`src/rtl/apb_master_seq_if.sv`:
```
// Bundle of the command, response and APB bus signals around apb_master_seq.
// The master modport is the sequencer's view; the slave modport is the peer side.
interface apb_master_seq_if #(
  parameter int ADDR_W = 16,
  parameter int DATA_W = 32
);
  logic              cmd_valid;
  logic              cmd_ready;
  logic              cmd_write;
  logic [ADDR_W-1:0] cmd_addr;
  logic [DATA_W-1:0] cmd_wdata;

  logic              rsp_valid;
  logic [DATA_W-1:0] rsp_rdata;
  logic              rsp_err;
  logic              rsp_timeout;
  logic              busy;

  logic [ADDR_W-1:0] PAddr;
  logic              PWrite;
  logic              PSel;
  logic              PEnable;
  logic [DATA_W-1:0] PWData;
  logic [DATA_W-1:0] PRData;
  logic              PReady;
  logic              PSlvErr;

  modport master (
    input  cmd_valid, cmd_write, cmd_addr, cmd_wdata,
    input  PRData, PReady, PSlvErr,
    output cmd_ready, rsp_valid, rsp_rdata, rsp_err, rsp_timeout, busy,
    output PAddr, PWrite, PSel, PEnable, PWData
  );

  modport slave (
    output cmd_valid, cmd_write, cmd_addr, cmd_wdata,
    output PRData, PReady, PSlvErr,
    input  cmd_ready, rsp_valid, rsp_rdata, rsp_err, rsp_timeout, busy,
    input  PAddr, PWrite, PSel, PEnable, PWData
  );
endinterface

```
`src/rtl/apb_master_seq.sv`:
```
// APB master sequencer: queues read/write commands in a small FIFO and issues them
// as APB setup/access transfers with wait-state timeout, one response per command.
module apb_master_seq #(
  parameter int ADDR_W  = 16,
  parameter int DATA_W  = 32,
  parameter int DEPTH   = 4,
  parameter int TIMEOUT = 16
) (
  input  logic              clk,
  input  logic              Rst,
  apb_master_seq_if.master  bus
);

  localparam int PTR_W = $clog2(DEPTH);
  localparam int CNT_W = $clog2(DEPTH + 1);
  localparam int TO_W  = $clog2(TIMEOUT + 1);
  localparam int ENT_W = 1 + ADDR_W + DATA_W;

  localparam logic [CNT_W-1:0] FULL_CNT = CNT_W'(DEPTH);
  localparam logic [TO_W-1:0]  TO_LAST  = TO_W'(TIMEOUT - 1);

  localparam logic [1:0] S_IDLE   = 2'd0;
  localparam logic [1:0] S_SETUP  = 2'd1;
  localparam logic [1:0] S_ACCESS = 2'd2;

  logic [1:0]        r_state;
  logic [1:0]        w_state_next;
  logic [PTR_W-1:0]  r_wr_ptr;
  logic [PTR_W-1:0]  r_rd_ptr;
  logic [CNT_W-1:0]  r_count;
  logic [CNT_W-1:0]  w_count_next;
  logic [TO_W-1:0]   r_to_cnt;
  logic              r_cmd_ready;
  logic              r_busy;

  logic              r_psel;
  logic              r_penable;
  logic              r_pwrite;
  logic [ADDR_W-1:0] r_paddr;
  logic [DATA_W-1:0] r_pwdata;

  logic              r_rsp_valid;
  logic [DATA_W-1:0] r_rsp_rdata;
  logic              r_rsp_err;
  logic              r_rsp_timeout;

  logic [ENT_W-1:0]  w_entries [DEPTH];
  logic [ENT_W-1:0]  w_head;
  logic              w_head_write;
  logic [ADDR_W-1:0] w_head_addr;
  logic [DATA_W-1:0] w_head_data;

  logic w_empty;
  logic w_push;
  logic w_pop;
  logic w_to_hit;
  logic w_done;

  assign w_empty  = (r_count == '0);
  // r_cmd_ready already encodes "not full", so a push is refused while full even if a pop happens.
  assign w_push   = bus.cmd_valid & r_cmd_ready;
  assign w_to_hit = (r_state == S_ACCESS) && !bus.PReady && (r_to_cnt == TO_LAST);
  assign w_done   = (r_state == S_ACCESS) && (bus.PReady || w_to_hit);
  assign w_pop    = !w_empty && ((r_state == S_IDLE) || w_done);

  genvar gi;
  generate
    for (gi = 0; gi < DEPTH; gi++) begin : g_entry
      logic [ENT_W-1:0] r_entry;
      always_ff @(posedge clk or posedge Rst) begin
        if (Rst) begin
          r_entry <= '0;
        end else if (w_push && (r_wr_ptr == PTR_W'(gi))) begin
          r_entry <= {bus.cmd_write, bus.cmd_addr, bus.cmd_wdata};
        end
      end
      assign w_entries[gi] = r_entry;
    end
  endgenerate

  assign w_head       = w_entries[r_rd_ptr];
  assign w_head_write = w_head[ENT_W-1];
  assign w_head_addr  = w_head[ENT_W-2 -: ADDR_W];
  assign w_head_data  = w_head[DATA_W-1:0];

  always_comb begin
    w_count_next = r_count;
    case ({w_push, w_pop})
      2'b10:   w_count_next = r_count + CNT_W'(1);
      2'b01:   w_count_next = r_count - CNT_W'(1);
      default: w_count_next = r_count;
    endcase
  end

  always_comb begin
    w_state_next = r_state;
    case (r_state)
      S_IDLE:   if (!w_empty) w_state_next = S_SETUP;
      S_SETUP:  w_state_next = S_ACCESS;
      S_ACCESS: if (w_done) w_state_next = w_empty ? S_IDLE : S_SETUP;
      default:  w_state_next = S_IDLE;
    endcase
  end

  always_ff @(posedge clk or posedge Rst) begin
    if (Rst) begin
      r_state       <= S_IDLE;
      r_wr_ptr      <= '0;
      r_rd_ptr      <= '0;
      r_count       <= '0;
      r_to_cnt      <= '0;
      r_cmd_ready   <= 1'b1;
      r_busy        <= 1'b0;
      r_psel        <= 1'b0;
      r_penable     <= 1'b0;
      r_pwrite      <= 1'b0;
      r_paddr       <= '0;
      r_pwdata      <= '0;
      r_rsp_valid   <= 1'b0;
      r_rsp_rdata   <= '0;
      r_rsp_err     <= 1'b0;
      r_rsp_timeout <= 1'b0;
    end else begin
      r_state     <= w_state_next;
      r_count     <= w_count_next;
      r_cmd_ready <= (w_count_next != FULL_CNT);
      r_busy      <= (w_count_next != '0) || (w_state_next != S_IDLE);
      if (w_push) r_wr_ptr <= r_wr_ptr + PTR_W'(1);
      if (w_pop)  r_rd_ptr <= r_rd_ptr + PTR_W'(1);

      if (w_pop) begin
        r_paddr  <= w_head_addr;
        r_pwrite <= w_head_write;
        r_pwdata <= w_head_write ? w_head_data : '0;
      end
      r_psel    <= (w_state_next != S_IDLE);
      r_penable <= (w_state_next == S_ACCESS);

      // Counter saturates at TIMEOUT on abort and only restarts on the next SETUP.
      if (w_state_next == S_SETUP) begin
        r_to_cnt <= '0;
      end else if ((r_state == S_ACCESS) && !bus.PReady) begin
        r_to_cnt <= r_to_cnt + TO_W'(1);
      end

      r_rsp_valid   <= w_done;
      r_rsp_rdata   <= (w_done && bus.PReady && !r_pwrite) ? bus.PRData : '0;
      r_rsp_err     <= w_done && (w_to_hit || bus.PSlvErr);
      r_rsp_timeout <= w_to_hit;
    end
  end

  assign bus.cmd_ready   = r_cmd_ready;
  assign bus.busy        = r_busy;
  assign bus.PSel        = r_psel;
  assign bus.PEnable     = r_penable;
  assign bus.PWrite      = r_pwrite;
  assign bus.PAddr       = r_paddr;
  assign bus.PWData      = r_pwdata;
  assign bus.rsp_valid   = r_rsp_valid;
  assign bus.rsp_rdata   = r_rsp_rdata;
  assign bus.rsp_err     = r_rsp_err;
  assign bus.rsp_timeout = r_rsp_timeout;

endmodule

```
`src/flat_wrapper.sv`:
```
// flat-port wrapper written by rule: the top's interface ports become plain ports
module apb_master_seq_flat 
#(
  parameter int ADDR_W  = 16,
  parameter int DATA_W  = 32,
  parameter int DEPTH   = 4,
  parameter int TIMEOUT = 16
)
  (clk, Rst, bus_cmd_valid, bus_cmd_write, bus_cmd_addr, bus_cmd_wdata, bus_PRData, bus_PReady, bus_PSlvErr, bus_cmd_ready, bus_rsp_valid, bus_rsp_rdata, bus_rsp_err, bus_rsp_timeout, bus_busy, bus_PAddr, bus_PWrite, bus_PSel, bus_PEnable, bus_PWData);
  apb_master_seq_if #(.ADDR_W(ADDR_W), .DATA_W(DATA_W)) bus_i ();
  input  logic clk;
  input  logic Rst;
  input wire logic [$bits(bus_i.cmd_valid)-1:0] bus_cmd_valid;
  input wire logic [$bits(bus_i.cmd_write)-1:0] bus_cmd_write;
  input wire logic [$bits(bus_i.cmd_addr)-1:0] bus_cmd_addr;
  input wire logic [$bits(bus_i.cmd_wdata)-1:0] bus_cmd_wdata;
  input wire logic [$bits(bus_i.PRData)-1:0] bus_PRData;
  input wire logic [$bits(bus_i.PReady)-1:0] bus_PReady;
  input wire logic [$bits(bus_i.PSlvErr)-1:0] bus_PSlvErr;
  output wire logic [$bits(bus_i.cmd_ready)-1:0] bus_cmd_ready;
  output wire logic [$bits(bus_i.rsp_valid)-1:0] bus_rsp_valid;
  output wire logic [$bits(bus_i.rsp_rdata)-1:0] bus_rsp_rdata;
  output wire logic [$bits(bus_i.rsp_err)-1:0] bus_rsp_err;
  output wire logic [$bits(bus_i.rsp_timeout)-1:0] bus_rsp_timeout;
  output wire logic [$bits(bus_i.busy)-1:0] bus_busy;
  output wire logic [$bits(bus_i.PAddr)-1:0] bus_PAddr;
  output wire logic [$bits(bus_i.PWrite)-1:0] bus_PWrite;
  output wire logic [$bits(bus_i.PSel)-1:0] bus_PSel;
  output wire logic [$bits(bus_i.PEnable)-1:0] bus_PEnable;
  output wire logic [$bits(bus_i.PWData)-1:0] bus_PWData;
  assign bus_i.cmd_valid = bus_cmd_valid;
  assign bus_i.cmd_write = bus_cmd_write;
  assign bus_i.cmd_addr = bus_cmd_addr;
  assign bus_i.cmd_wdata = bus_cmd_wdata;
  assign bus_i.PRData = bus_PRData;
  assign bus_i.PReady = bus_PReady;
  assign bus_i.PSlvErr = bus_PSlvErr;
  assign bus_cmd_ready = bus_i.cmd_ready;
  assign bus_rsp_valid = bus_i.rsp_valid;
  assign bus_rsp_rdata = bus_i.rsp_rdata;
  assign bus_rsp_err = bus_i.rsp_err;
  assign bus_rsp_timeout = bus_i.rsp_timeout;
  assign bus_busy = bus_i.busy;
  assign bus_PAddr = bus_i.PAddr;
  assign bus_PWrite = bus_i.PWrite;
  assign bus_PSel = bus_i.PSel;
  assign bus_PEnable = bus_i.PEnable;
  assign bus_PWData = bus_i.PWData;
  apb_master_seq #(.ADDR_W(ADDR_W), .DATA_W(DATA_W), .DEPTH(DEPTH), .TIMEOUT(TIMEOUT)) u_core (.clk(clk), .Rst(Rst), .bus(bus_i));
endmodule
```
`config.mk`:
```
export PLATFORM = ihp-sg13g2
export DESIGN_NAME = apb_master_seq_flat
export DESIGN_NICKNAME = d
export VERILOG_FILES = /design/src/rtl/apb_master_seq_if.sv /design/src/rtl/apb_master_seq.sv /design/src/flat_wrapper.sv
export SDC_FILE = /design/constraint.sdc
export NUM_CORES = 1
export LEC_CHECK = 0
export BUFFER_PORTS_ARGS = -buffer_cell sg13g2_buf_2
export CAP_MARGIN = 40
export CORE_ASPECT_RATIO = 0.5
export CORE_MARGIN = 20
export CORE_UTILIZATION = 57
export DETAILED_ROUTE_END_ITERATION = 8
export GPL_ROUTABILITY_DRIVEN = 0
export PLACE_DENSITY = 0.84
export SKIP_LAST_GASP = 1
export SLEW_MARGIN = 20
export SYNTH_ARGS = -nofsm -noshare
export SYNTH_HDL_FRONTEND = slang
export SYNTH_SLANG_ARGS = --single-unit
```
`constraint.sdc`:
```
create_clock -name clk -period 9.55 [get_ports clk]
set_input_delay 2.3875 -clock clk [delete_from_list [all_inputs] [get_ports clk]]
set_output_delay 2.3875 -clock clk [all_outputs]
set_load 0.1 [all_outputs]
```
Word level (Yosys, flattened, before mapping)
Index checks and enable logic that the tools add are counted.
Cells by class
  add/sub/neg operators: 5
  $lt $le $gt $ge: 1
  equality and inequality tests: 11
  multiplexer cells: 12
  bitwise logic cells: 2
  reduce and logical (&&, ||, !) cells: 24
Operators with widths (count)
  49-bit binary-select mux with 2-bit select: 1
  49-bit two-way mux: 2
  32-bit two-way mux: 2
  1-bit logical AND: 11
  2-bit equality test, second input constant: 5
  5-bit two-way mux: 2
  2-bit by 1-bit equality test with 1-bit output, second input constant: 4
  2-bit one-hot mux with 3 select lines: 1
  3-bit one-hot mux with 2 select lines: 1
  5-bit by 1-bit adder with 5-bit output, second input constant: 1
  5-bit by 4-bit equality test with 1-bit output, second input constant: 1
  2-bit by 1-bit adder with 2-bit output, second input constant: 2
  2-bit logical NOT: 2
  1-bit logical OR: 4
  2-bit two-way mux: 2
  2-bit nonzero test: 2
  3-bit by 1-bit adder with 3-bit output, second input constant: 1
  3-bit greater-or-equal comparator, second input constant: 1
  1-bit logical NOT: 3
  3-bit logical NOT: 1
  3-bit != test, second input constant: 1
  2-bit inverter with 3-bit output: 1
  3-bit nonzero test: 1
  3-bit by 1-bit subtractor with 3-bit output, second input constant: 1
  other kinds (2): 2
Storage, ports and cells
  register bits: 298
  word-level logic and storage cells: 75

Depth between registers and ports, before layout
Gate-level depths: netlist of the first run.
  depth in word-level cells: 11
  mapped depth: 8

Worst setup path before layout of the first run
No wires, ideal clock.
  path type: input-to-reg
  from: input port bus_cmd_valid
  to: register u_core.g_entry[3].r_entry[0]
  library setup time: 0.122 ns
  arrival: 3.232 ns
  data required time: 9.428 ns
  path slack: 6.196 ns
  stages: 7
  buffers on the path: 4
  path through: nor2b_1 -> buf_2 -> and3_1 -> buf_2 -> buf_4 -> buf_2 -> mux2_1
On the way
  cells in the longest elaborated chain, start to end: 2
RTL lines
  from (decl): line flat_wrapper.sv:13  | input wire logic [$bits(bus_i.cmd_valid)-1:0] bus_cmd_valid;
  1-bit bitwise AND: line apb_master_seq.sv:61  | assign w_push = bus.cmd_valid & r_cmd_ready;
  1-bit logical AND: line apb_master_seq.sv:73  | end else if (w_push && (r_wr_ptr == PTR_W'(gi))) begin
  to (signal assigned): line apb_master_seq.sv:74  | r_entry <= {bus.cmd_write, bus.cmd_addr, bus.cmd_wdata};
  to (decl): line apb_master_seq.sv:69  | logic [ENT_W-1:0] r_entry;
Every way passes these cells.
A chain may end at the register's enable or synchronous reset.

Worst setup path in the final report of the first run
  from: input port bus_cmd_valid
  to: register u_core.g_entry[0].r_entry[15]
On the way
  cells in the longest elaborated chain, start to end: 2
RTL lines (line)
  1-bit bitwise AND: apb_master_seq.sv:61
  1-bit logical AND: apb_master_seq.sv:73
  to (signal assigned): apb_master_seq.sv:74
  to (decl): apb_master_seq.sv:69
Every way passes these cells.

==> summary.txt, run 1 <==
Status
  – Status: finished clean

Worst setup path
  – Crit path max-delay cell type: nor3_1
  – Reg-to-reg startpoint: u_core.r_to_cnt[3]
  – CP Launch Type: input pin
  – Cell family with most CP delay: buffers and inverters
  – Crit Path Class: in -> reg
  – Crit. Startpoint: bus_cmd_valid
  – Buf+Inv Stages, Crit Path: 5
  – Crit-path max cell delay: 330 ps
  – Critical Path RT: 9680 ps
  – Crit Path Max Fanout: 8
  – Crit end category: register
  – Worst EP arrival: 4210 ps
  – Crit path cell chain: buf_2 > nand2b_1 > nor3_1 > buf_1 > buf_1 > buf_1 > buf_1 > mux2_1
  – CP most frequent cell: buf_1

Placement
  – Placed insts: 1028
  – DP Wirelength: 29000 um
  – I/O Buffers: 173

Route
  – Iteration-0 DRC Markers: 301
  – DRC violations left: 0
  – Routed len/inst: 36.0 um
  – Vias per cell: 6.71
  – Routed WL: 38900 um
  – First-pass DRT Iterations: 4
  – Routed via count: 7245
  – Post-DRT Antenna Nets: 0

Logic synthesis
  – Sequential fraction of the synthesis area: 63.2%
  – Dominant synthesized flop cell: dfrbpq_1
  – Syn avg cell area: 28.8 um^2
  – Syn nets: 884
  – Yosys cell types: 34
  – Synth area leaders: dfrbpq_1 63%, mux2_1 19%, mux4_1 8.1%
  – Synth Register Bits: 297
  – Top post-synthesis cells by count: 297 x dfrbpq_1, 240 x mux2_1, 66 x and2_1
  – Leading area contributor after synthesis: dfrbpq_1
  – Synthesized instance count: 798
  – Count leader, synth: dfrbpq_1
  – Post-Syn Area: 23000 um^2
  – Synth Warn #: 1
  – Post-synth top area share: 63.2%

Die
  – Core area: 38600 um^2
  – IO Pins: 174
  – Die height: 182 um
  – # rows: 36
  – Chip width: 324 um
  – Well Taps: 0
  – Die area: 59000 um^2
  – Starting Density: 59.6%

GRT
  – Total global routing overflow: 0
  – Number of global-route vias before repair: 8039
  – Largest net degree at the start of global routing: 9
  – Initial antenna violation count: 0
  – Gr usage total: 8.52%
  – Global-route wire length before repair: 60100 um

Cells and area
  – Fraction of layout cells with a size suffix above 1: 21.5%
  – Post-layout net count: 1163
  – # diodes: 0
  – Filler instances: 1455
  – Finished Layout Cells: 1079
  – Area Overhead vs Synth: 17.2%

Pwr
  – Leakage power: 0.982 uW
  – Worst vdd ir: 1.30 mV
  – Total chip power: 5360 uW
  – Pwr dens: 199 nW/um^2

STA
  – Fin. Hold Viols: 0
  – Total negative slack: 0 ps
  – Least-Margin Pin Slew: 442 ps
  – Final worst path period share: 42.7%
  – Skew final: 7.06 ps
  – RSZ-0062 raised after global routing: false
  – Setup-failing EPs final: 0
  – Max-fanout violation count: 0
  – Final slew viol count: 0
  – Post-route minimum period: 4080 ps
  – Achievable Freq: 0.245 GHz
  – Slew headroom: 82.4%

Clock tree
  – CTS clk-pin slew, worst paths: 20 ps
  – Sink Count: 297
  – CTS root buf: buf_16
  – Htree depth: 3
  – CTS resizes: 0
  – CTS tree: built
  – Worst skew pair latency: 260 ps
  – CTS Buffer Depth: 3
  – CTS Buf Count: 47
  – Post-CTS Hold Buffers: 0
  – Post-CTS Setup Bufs: 0

Flow run
  – Max-Cap Viols: 0

Worst hold path
  – Tightest Hold Check Type: reg -> reg
  – Worst hold start: u_core.bus.PWData[13]
stage by stage:
step,area (um^2),util [%],hold slack (ps),setup WS [ps]
after floorplan,23000,-,288,1950
after global placement,24700,64.0,308,5300
after detailed placement,24700,64.0,309,5210
after CTS,27000,69.9,316,5500
after global routing,27000,69.9,323,5360
final,27000,69.9,313,5470
where the power goes:
group          internal (uW)  total [uW]  switching (uW)
clock                    761        1120             363
combinational            803        1600             793
sequential              2440        2640             198
total                   4000        5360            1350
cell families (layout without fill, tap and decap cells):
| logic type | count (synthesis) | in the layout | share of synthesized area [%] |
|---|---|---|---|
| compound gates | 15 | 15 | 0.670 |
| xor+xnor | 10 | 10 | 0.631 |
| buf+inv | 65 | 346 | 3.25 |
| flops | 297 | 297 | 63.2 |
| mux | 294 | 294 | 27.5 |
| simple gates | 117 | 117 | 4.73 |
area by class of cell:
cell class              count  area (um^2)  area share (%)
clock buffers              50         2270            8.41
clock inverters             1         5.44          0.0202
inverters                   9         50.8           0.188
multi-input cells         436         7710            28.6
flip-flops and latches    297        14500            53.9
repair buffers            286         2390            8.86
placed cells by master (no fill, tap or decap), drive strengths merged, types with 4 or more instances in the layout:
| master | n |
|---|---|
| nand3 | 5 |
| a21oi | 4 |
| dfrbpq | 297 |
| nand2 | 4 |
| o21ai | 6 |
| nand4 | 6 |
| buf | 336 |
| inv | 10 |
| nor2 | 11 |
| nand2b | 6 |
| xnor2 | 8 |
| mux4 | 49 |
| and2 | 66 |
| mux2 | 245 |
worst paths after layout:
| check | to | slack (ps) | cells past startpoint |
|---|---|---|---|
| max | u_core.g_entry[0].r_entry[15] | 5470 | 8 |
| max reg2reg | u_core.bus.PWData[6] | 7360 | 7 |
| min | u_core.bus.PWData[13] | 310 | 1 |
| min reg2reg | u_core.bus.PWData[13] | 310 | 1 |
| min in group asynchronous | u_core.bus.PWData[1] | 2460 | 2 |
| max in group asynchronous | u_core.g_entry[0].r_entry[32] | 5510 | 9 |
routing by layer:
metal   routed length, um  GRT usage, %  share of wire [%]  up-vias
Metal2              22100          21.9                 57     3425
Metal5                  0             0                  0        -
Metal3              16200          13.1                 42       93
Metal1                  -             -                  -     3727
Metal4                528         0.109                1.4        0
sequential cells by signal, indices dropped and copies added (netlist names):
signal and count:
u_core.bus.busy 1, u_core.bus.rsp_timeout 1, u_core.r_count 3, u_core.r_to_cnt 5, u_core.r_state 1, u_core.bus.PWrite 1
u_core.bus.rsp_rdata 32, u_core.bus.PWData 32, u_core.bus.rsp_err 1, u_core.g_entry.r_entry 196, u_core.bus.cmd_ready 1, u_core.r_wr_ptr 2
u_core.bus.rsp_valid 1, u_core.bus.PEnable 1, u_core.bus.PSel 1, u_core.r_rd_ptr 2, u_core.bus.PAddr 16
(Power assumes the default switching activity.)
==> run 2: changes to the inputs <==
==> constraint.sdc (replaced) <==
create_clock -name clk -period 4 [get_ports clk]
set_input_delay 1 -clock clk [delete_from_list [all_inputs] [get_ports clk]]
set_output_delay 1 -clock clk [all_outputs]
set_load 0.1 [all_outputs]
==> run 2 against run 1 <==
Against the previous run:
- die area is the same
- critical path depth is the same
- power grew 140%
- critical path type unchanged
- critical endpoint is now u_core.bus.PWData[5]
==> summary.txt, run 2 (synthesized netlist as in run 1, its figures left out) <==
STA
  – Skew final: 5.32 ps (was 7.06 ps)
  – Total negative slack: 0 ps (unchanged)
  – Slew headroom: 79.3% (was 82.4%)
  – Fin. Hold Viols: 0 (unchanged)
  – Final worst path period share: 60.8%
  – RSZ-0062 raised after global routing: false (unchanged)
  – Setup-failing EPs final: 0 (unchanged)
  – Post-route minimum period: 2430 ps
  – Achievable Freq: 0.411 GHz
  – Smallest setup slack after layout: 1570 ps (was 5470 ps)
  – Least-Margin Pin Slew: 518 ps (was 442 ps)
  – Max-fanout violation count: 0 (unchanged)
  – Final slew viol count: 0 (unchanged)

Worst setup path
  – R2r setup slk: 1860 ps (was 7360 ps)
  – Crit Path Class: in -> reg (unchanged)
  – Crit end category: register (unchanged)
  – CP Depth: 8 (unchanged)
  – Cell family with most CP delay: buffers and inverters (unchanged)
  – Crit Path Max Fanout: 8 (unchanged)
  – Crit path max-delay cell type: and3_2 (was nor3_1)
  – CP Launch Type: input pin (unchanged)
  – Critical Path RT: 4140 ps (was 9680 ps)
  – Buf+Inv Stages, Crit Path: 4 (was 5)
  – R2r endpoint: u_core.bus.PWData[5] (was u_core.bus.PWData[6])
  – CP most frequent cell: buf_1 (unchanged)
  – Reg-to-reg startpoint: u_core.r_to_cnt[3] (unchanged)
  – Crit-path max cell delay: 330 ps (about the same)
  – Worst EP arrival: 2570 ps (was 4210 ps)
  – Worst R2R Path Depth: 7 (unchanged)
  – Crit path cell chain: buf_2 > nor2b_1 > o21ai_1 > and3_2 > buf_1 > buf_1 > buf_1 > mux2_1 (was buf_2 > nand2b_1 > nor3_1 > buf_1 > buf_1 > buf_1 > buf_1 > mux2_1)

Cells and area
  – Largest register FFs: 196 (unchanged)
  – Filler instances: 1442 (was 1455)
  – Post-layout net count: 1166 (was 1163)
  – Area Overhead vs Synth: 17.4% (was 17.2%)
  – Commonest non-fill, non-tap cell in the layout: dfrbpq_1 (unchanged)
  – Final Util: 69.9% (about the same)
  – # diodes: 0 (unchanged)
  – Post-route cell area: 27000 um^2 (about the same)
  – Area of the multi-input gates: 7710 um^2 (unchanged)
  – Reg area: 14500 um^2 (unchanged)
  – Commonest non-fill, non-tap cells in the layout: 297 x dfrbpq_1, 240 x mux2_1, 175 x buf_2 (was 297 x dfrbpq_1, 240 x mux2_1, 173 x buf_2)
  – Top reg by flops: u_core.g_entry.r_entry (unchanged)
  – Fraction of layout cells with a size suffix above 1: 21.7% (was 21.5%)

Route
  – Routed WL: 40000 um (was 38900 um)
  – Routed via count: 7346 (was 7245)
  – Routed len/inst: 37.0 um (was 36.0 um)
  – Iteration-0 DRC Markers: 342 (was 301)
  – Post-DRT Antenna Nets: 0 (unchanged)
  – Vias per cell: 6.79 (was 6.71)
  – DRC violations left: 0 (unchanged)
  – First-pass DRT Iterations: 4 (unchanged)

Worst hold path
  – Worst Hold Endpoint: u_core.bus.PAddr[13] (was u_core.bus.PWData[13])
  – Worst Hold Depth: 1 (unchanged)
  – Worst hold start: u_core.bus.PAddr[13] (was u_core.bus.PWData[13])
  – Tightest Hold Check Type: reg -> reg (unchanged)

Pwr
  – Leakage power: 0.978 uW (was 0.982 uW)
  – Worst vdd ir: 3.91 mV (was 1.30 mV)
  – Total chip power: 12800 uW (was 5360 uW)
  – Pwr dens: 474 nW/um^2 (was 199 nW/um^2)

Clock tree
  – CTS Buffer Depth: 3 (unchanged)
  – CTS clk-pin slew, worst paths: 20 ps (about the same)
  – CTS Buf Count: 47 (unchanged)
  – CTS tree: built (unchanged)
  – CTS root buf: buf_16 (unchanged)
  – Htree depth: 3 (unchanged)
  – Post-CTS Hold Buffers: 0 (unchanged)
  – Sink Count: 297 (unchanged)
  – Worst skew pair latency: 260 ps (about the same)
  – Post-CTS Setup Bufs: 0 (unchanged)
  – CTS resizes: 0 (unchanged)

GRT
  – Total global routing overflow: 0 (unchanged)
  – Gr usage total: 8.79% (was 8.52%)
  – Largest net degree at the start of global routing: 9 (unchanged)
  – Global-route wire length before repair: 62000 um (was 60100 um)
  – Initial antenna violation count: 0 (unchanged)
  – Number of global-route vias before repair: 8185 (was 8039)

Die
  – Core area: 38600 um^2 (unchanged)
  – IO Pins: 174 (unchanged)
  – Well Taps: 0 (unchanged)
  – Starting Density: 59.6% (unchanged)
  – Chip width: 324 um (unchanged)
  – # rows: 36 (unchanged)
  – Die area: 59000 um^2 (unchanged)
  – Die height: 182 um (unchanged)

Placement
  – Setup WS pre-CTS: 1310 ps (was 5210 ps)
  – Post-DP Area: 24700 um^2 (about the same)
  – DP Wirelength: 29400 um (was 29000 um)
  – I/O Buffers: 173 (unchanged)

Flow run
  – Max-Cap Viols: 0 (unchanged)

Status
  – Status: finished clean (unchanged)
## run 2: changes by cell type in the layout (fill, tap and decap cells not counted)
| cell | before | now |
|---|---|---|
| inv_2 | 1 | 2 |
| buf_1 | 113 | 114 |
| inv_1 | 9 | 8 |
| buf_2 | 173 | 175 |
## run 2: how the worst max path moves through the flow
stage	startpoint	end	slack [ps]
after floorplan	Rst	u_core.bus.PAddr[0]	260
after global placement	bus_PReady	u_core.bus.PWData[11]	1430
after detailed placement	bus_PReady	u_core.bus.PWData[5]	1310
after CTS	bus_PReady	u_core.bus.PWData[5]	1610
after global routing	bus_PReady	u_core.bus.PWData[5]	1500
final	bus_PReady	u_core.bus.PWData[5]	1570
## run 2: per-layer routing
layer	global-route usage [%]	up-vias	wire length, um
Metal1	-	3742	-
Metal2	23.5	3521	23700
Metal3	12.9	83	16000
Metal4	0	0	370
Metal5	0	-	0
## run 2: report_power, final
group	internal (uW)	switching, uW
Clock	1820	868
Combinational	1920	1900
Sequential	5820	474
Total	9560	3240
## run 2: layout make-up
class	instances	share of cell area, %
multi-input cells	436	28.6
clock buffers	50	8.40
inverters	9	0.195
flip-flops and latches	297	53.9
clock inverters	1	0.0202
repair buffers	289	8.94
## run 2: per-stage QoR
step	hold WS [ps]	std cells
after global placement	307	1031
after global routing	323	1082
after CTS	316	1082
after detailed placement	309	1031
final	312	1082
after floorplan	288	798
==> run 3: changes to the inputs <==
==> constraint.sdc (replaced) <==
create_clock -name clk -period 2.55 [get_ports clk]
set_input_delay 0.6375 -clock clk [delete_from_list [all_inputs] [get_ports clk]]
set_output_delay 0.6375 -clock clk [all_outputs]
set_load 0.1 [all_outputs]
==> run 3 against run 2 <==
Against the previous run:
- critical path depth is the same
- critical endpoint is now u_core.g_entry[1].r_entry[16]
- non-clock buffer count is 13 higher
- largest cell class unchanged
- sequential share of layout area down 0.34 points
- sequential power up 56%
- die area unchanged
- largest power group unchanged
- cell count up 1.2%
==> summary.txt, run 3 (synthesized netlist as in run 1, its figures left out) <==
Worst setup path
  – R2r setup slk: 770 ps (was 1860 ps)
  – Crit Path Class: in -> reg (unchanged)
  – Critical Path RT: 2690 ps (was 4140 ps)
  – Worst EP arrival: 1920 ps (was 2570 ps)
  – CP Launch Type: input pin (unchanged)
  – Crit end category: register (unchanged)
  – Crit Path Max Fanout: 8 (unchanged)

STA
  – Post-route minimum period: 1780 ps
  – Max-fanout violation count: 0 (unchanged)
  – Least-Margin Pin Slew: 428 ps (was 518 ps)
  – Slew headroom: 82.9% (was 79.3%)
  – Achievable Freq: 0.561 GHz
  – Final worst path period share: 69.9%
  – Total negative slack: 0 ps (unchanged)
  – Setup-failing EPs final: 0 (unchanged)
  – RSZ-0062 raised after global routing: false (unchanged)
  – Final slew viol count: 0 (unchanged)
  – Skew final: 5.64 ps (was 5.32 ps)
  – Fin. Hold Viols: 0 (unchanged)

Pwr
  – Pwr dens: 741 nW/um^2 (was 474 nW/um^2)
  – Worst vdd ir: 9.32 mV (was 3.91 mV)
  – Leakage power: 0.969 uW (was 0.978 uW)

Die
  – Well Taps: 0 (unchanged)
  – IO Pins: 174 (unchanged)
  – Chip width: 324 um (unchanged)
  – Starting Density: 59.6% (unchanged)
  – Die area: 59000 um^2 (unchanged)
  – # rows: 36 (unchanged)
  – Core area: 38600 um^2 (unchanged)
  – Die height: 182 um (unchanged)

Placement
  – Post-DP Area: 24900 um^2 (was 24700 um^2)
  – I/O Buffers: 173 (unchanged)
  – DP Wirelength: 29300 um (was 29400 um)

Cells and area
  – Largest register FFs: 196 (unchanged)
  – Commonest non-fill, non-tap cells in the layout: 297 x dfrbpq_1, 240 x mux2_1, 185 x buf_2 (was 297 x dfrbpq_1, 240 x mux2_1, 175 x buf_2)
  – Top reg by flops: u_core.g_entry.r_entry (unchanged)
  – Post-route cell area: 27200 um^2 (was 27000 um^2)
  – Area Overhead vs Synth: 18.1% (was 17.4%)
  – Commonest non-fill, non-tap cell in the layout: dfrbpq_1 (unchanged)
  – Final Util: 70.4% (was 69.9%)
  – Fraction of layout cells with a size suffix above 1: 22.7% (was 21.7%)
  – # diodes: 0 (unchanged)
  – Post-layout net count: 1179 (was 1166)

Route
  – Top Metal Used: Metal4 (unchanged)
  – Vias per cell: 6.84 (was 6.79)
  – Routed WL: 39900 um (was 40000 um)
  – Iteration-0 DRC Markers: 345 (was 342)
  – Post-DRT Antenna Nets: 0 (unchanged)
  – DRC violations left: 0 (unchanged)
  – Metal2 WL: 22900 um (was 23700 um)
  – Routed via count: 7494 (was 7346)
  – Metal3 WL post-DR: 16300 um (was 16000 um)
  – Routed len/inst: 36.4 um (was 37.0 um)
  – Metal4 routed WL: 665 um (was 370 um)
  – First-pass DRT Iterations: 5 (was 4)

GRT
  – Initial antenna violation count: 0 (unchanged)
  – Largest net degree at the start of global routing: 9 (unchanged)
  – Total global routing overflow: 0 (unchanged)
  – Number of global-route vias before repair: 8214 (was 8185)
  – Gr usage total: 8.71% (was 8.79%)
  – Global-route wire length before repair: 61300 um (was 62000 um)

Clock tree
  – Sink Count: 297 (unchanged)
  – CTS Buf Count: 47 (unchanged)
  – Post-CTS Hold Buffers: 0 (unchanged)
  – Htree depth: 3 (unchanged)
  – CTS tree: built (unchanged)
  – Worst skew pair latency: 260 ps (about the same)
  – Post-CTS Setup Bufs: 0 (unchanged)
  – CTS Buffer Depth: 3 (unchanged)
  – CTS resizes: 0 (unchanged)
  – CTS root buf: buf_16 (unchanged)
  – CTS clk-pin slew, worst paths: 20 ps (about the same)

Status
  – Status: finished clean (unchanged)

Worst hold path
  – Tightest Hold Check Type: reg -> reg (unchanged)

Flow run
  – Max-Cap Viols: 0 (unchanged)
-- run 3: layer usage --
| layer | global-route usage [%] | vias up |
|---|---|---|
| Metal1 | - | 3757 |
| Metal5 | 0 | - |
| Metal2 | 22.9 | 3613 |
| Metal3 | 13.0 | 124 |
| Metal4 | 0.0438 | 0 |
-- run 3: worst max-delay path, stage by stage --
cell and delay [ps]:
buf_2 60, nor2b_1 120, buf_1 180, nand2_1 120, nor2_1 80, buf_1 230
buf_1 270, mux2_1 220
-- run 3: per-stage QoR --
stage | hold slack (ps) | power [uW] | setup slack, ps | std cells
global route | 320 | 20800 | 640 | 1095
finish | 313 | 20100 | 768 | 1095
global placement | 304 | 15700 | 546 | 1044
detailed placement | 309 | 15900 | 520 | 1044
CTS | 316 | 20200 | 792 | 1095
floorplan | 288 | 14800 | 409 | 798
-- run 3: final timing paths --
kind	from	to	cells past startpoint
setup reg to reg	u_core.r_to_cnt[3]	u_core.bus.PWData[3]	6
min in group asynchronous	Rst	u_core.g_entry[3].r_entry[17]	3
hold / removal	u_core.bus.PWData[15]	u_core.bus.PWData[15]	1
setup / recovery	bus_cmd_valid	u_core.g_entry[1].r_entry[16]	8
max in group asynchronous	Rst	u_core.bus.PWData[3]	5
hold reg to reg	u_core.bus.PWData[15]	u_core.bus.PWData[15]	1
-- run 3: report_power, final --
| group | total, uW | internal [uW] | switching [uW] |
|---|---|---|---|
| sequential | 9850 | 9130 | 716 |
| clock | 4230 | 2850 | 1370 |
| combinational | 6060 | 3060 | 3010 |
-- run 3: area by class of cell --
class / instances / area, um^2
inverter: 9 / 56.2
clock inverter: 1 / 5.44
sequential: 297 / 14500
multi-input combinational: 436 / 7710
fill: 1459 / 11400
timing repair buffer: 302 / 2580
clock buffer: 50 / 2270
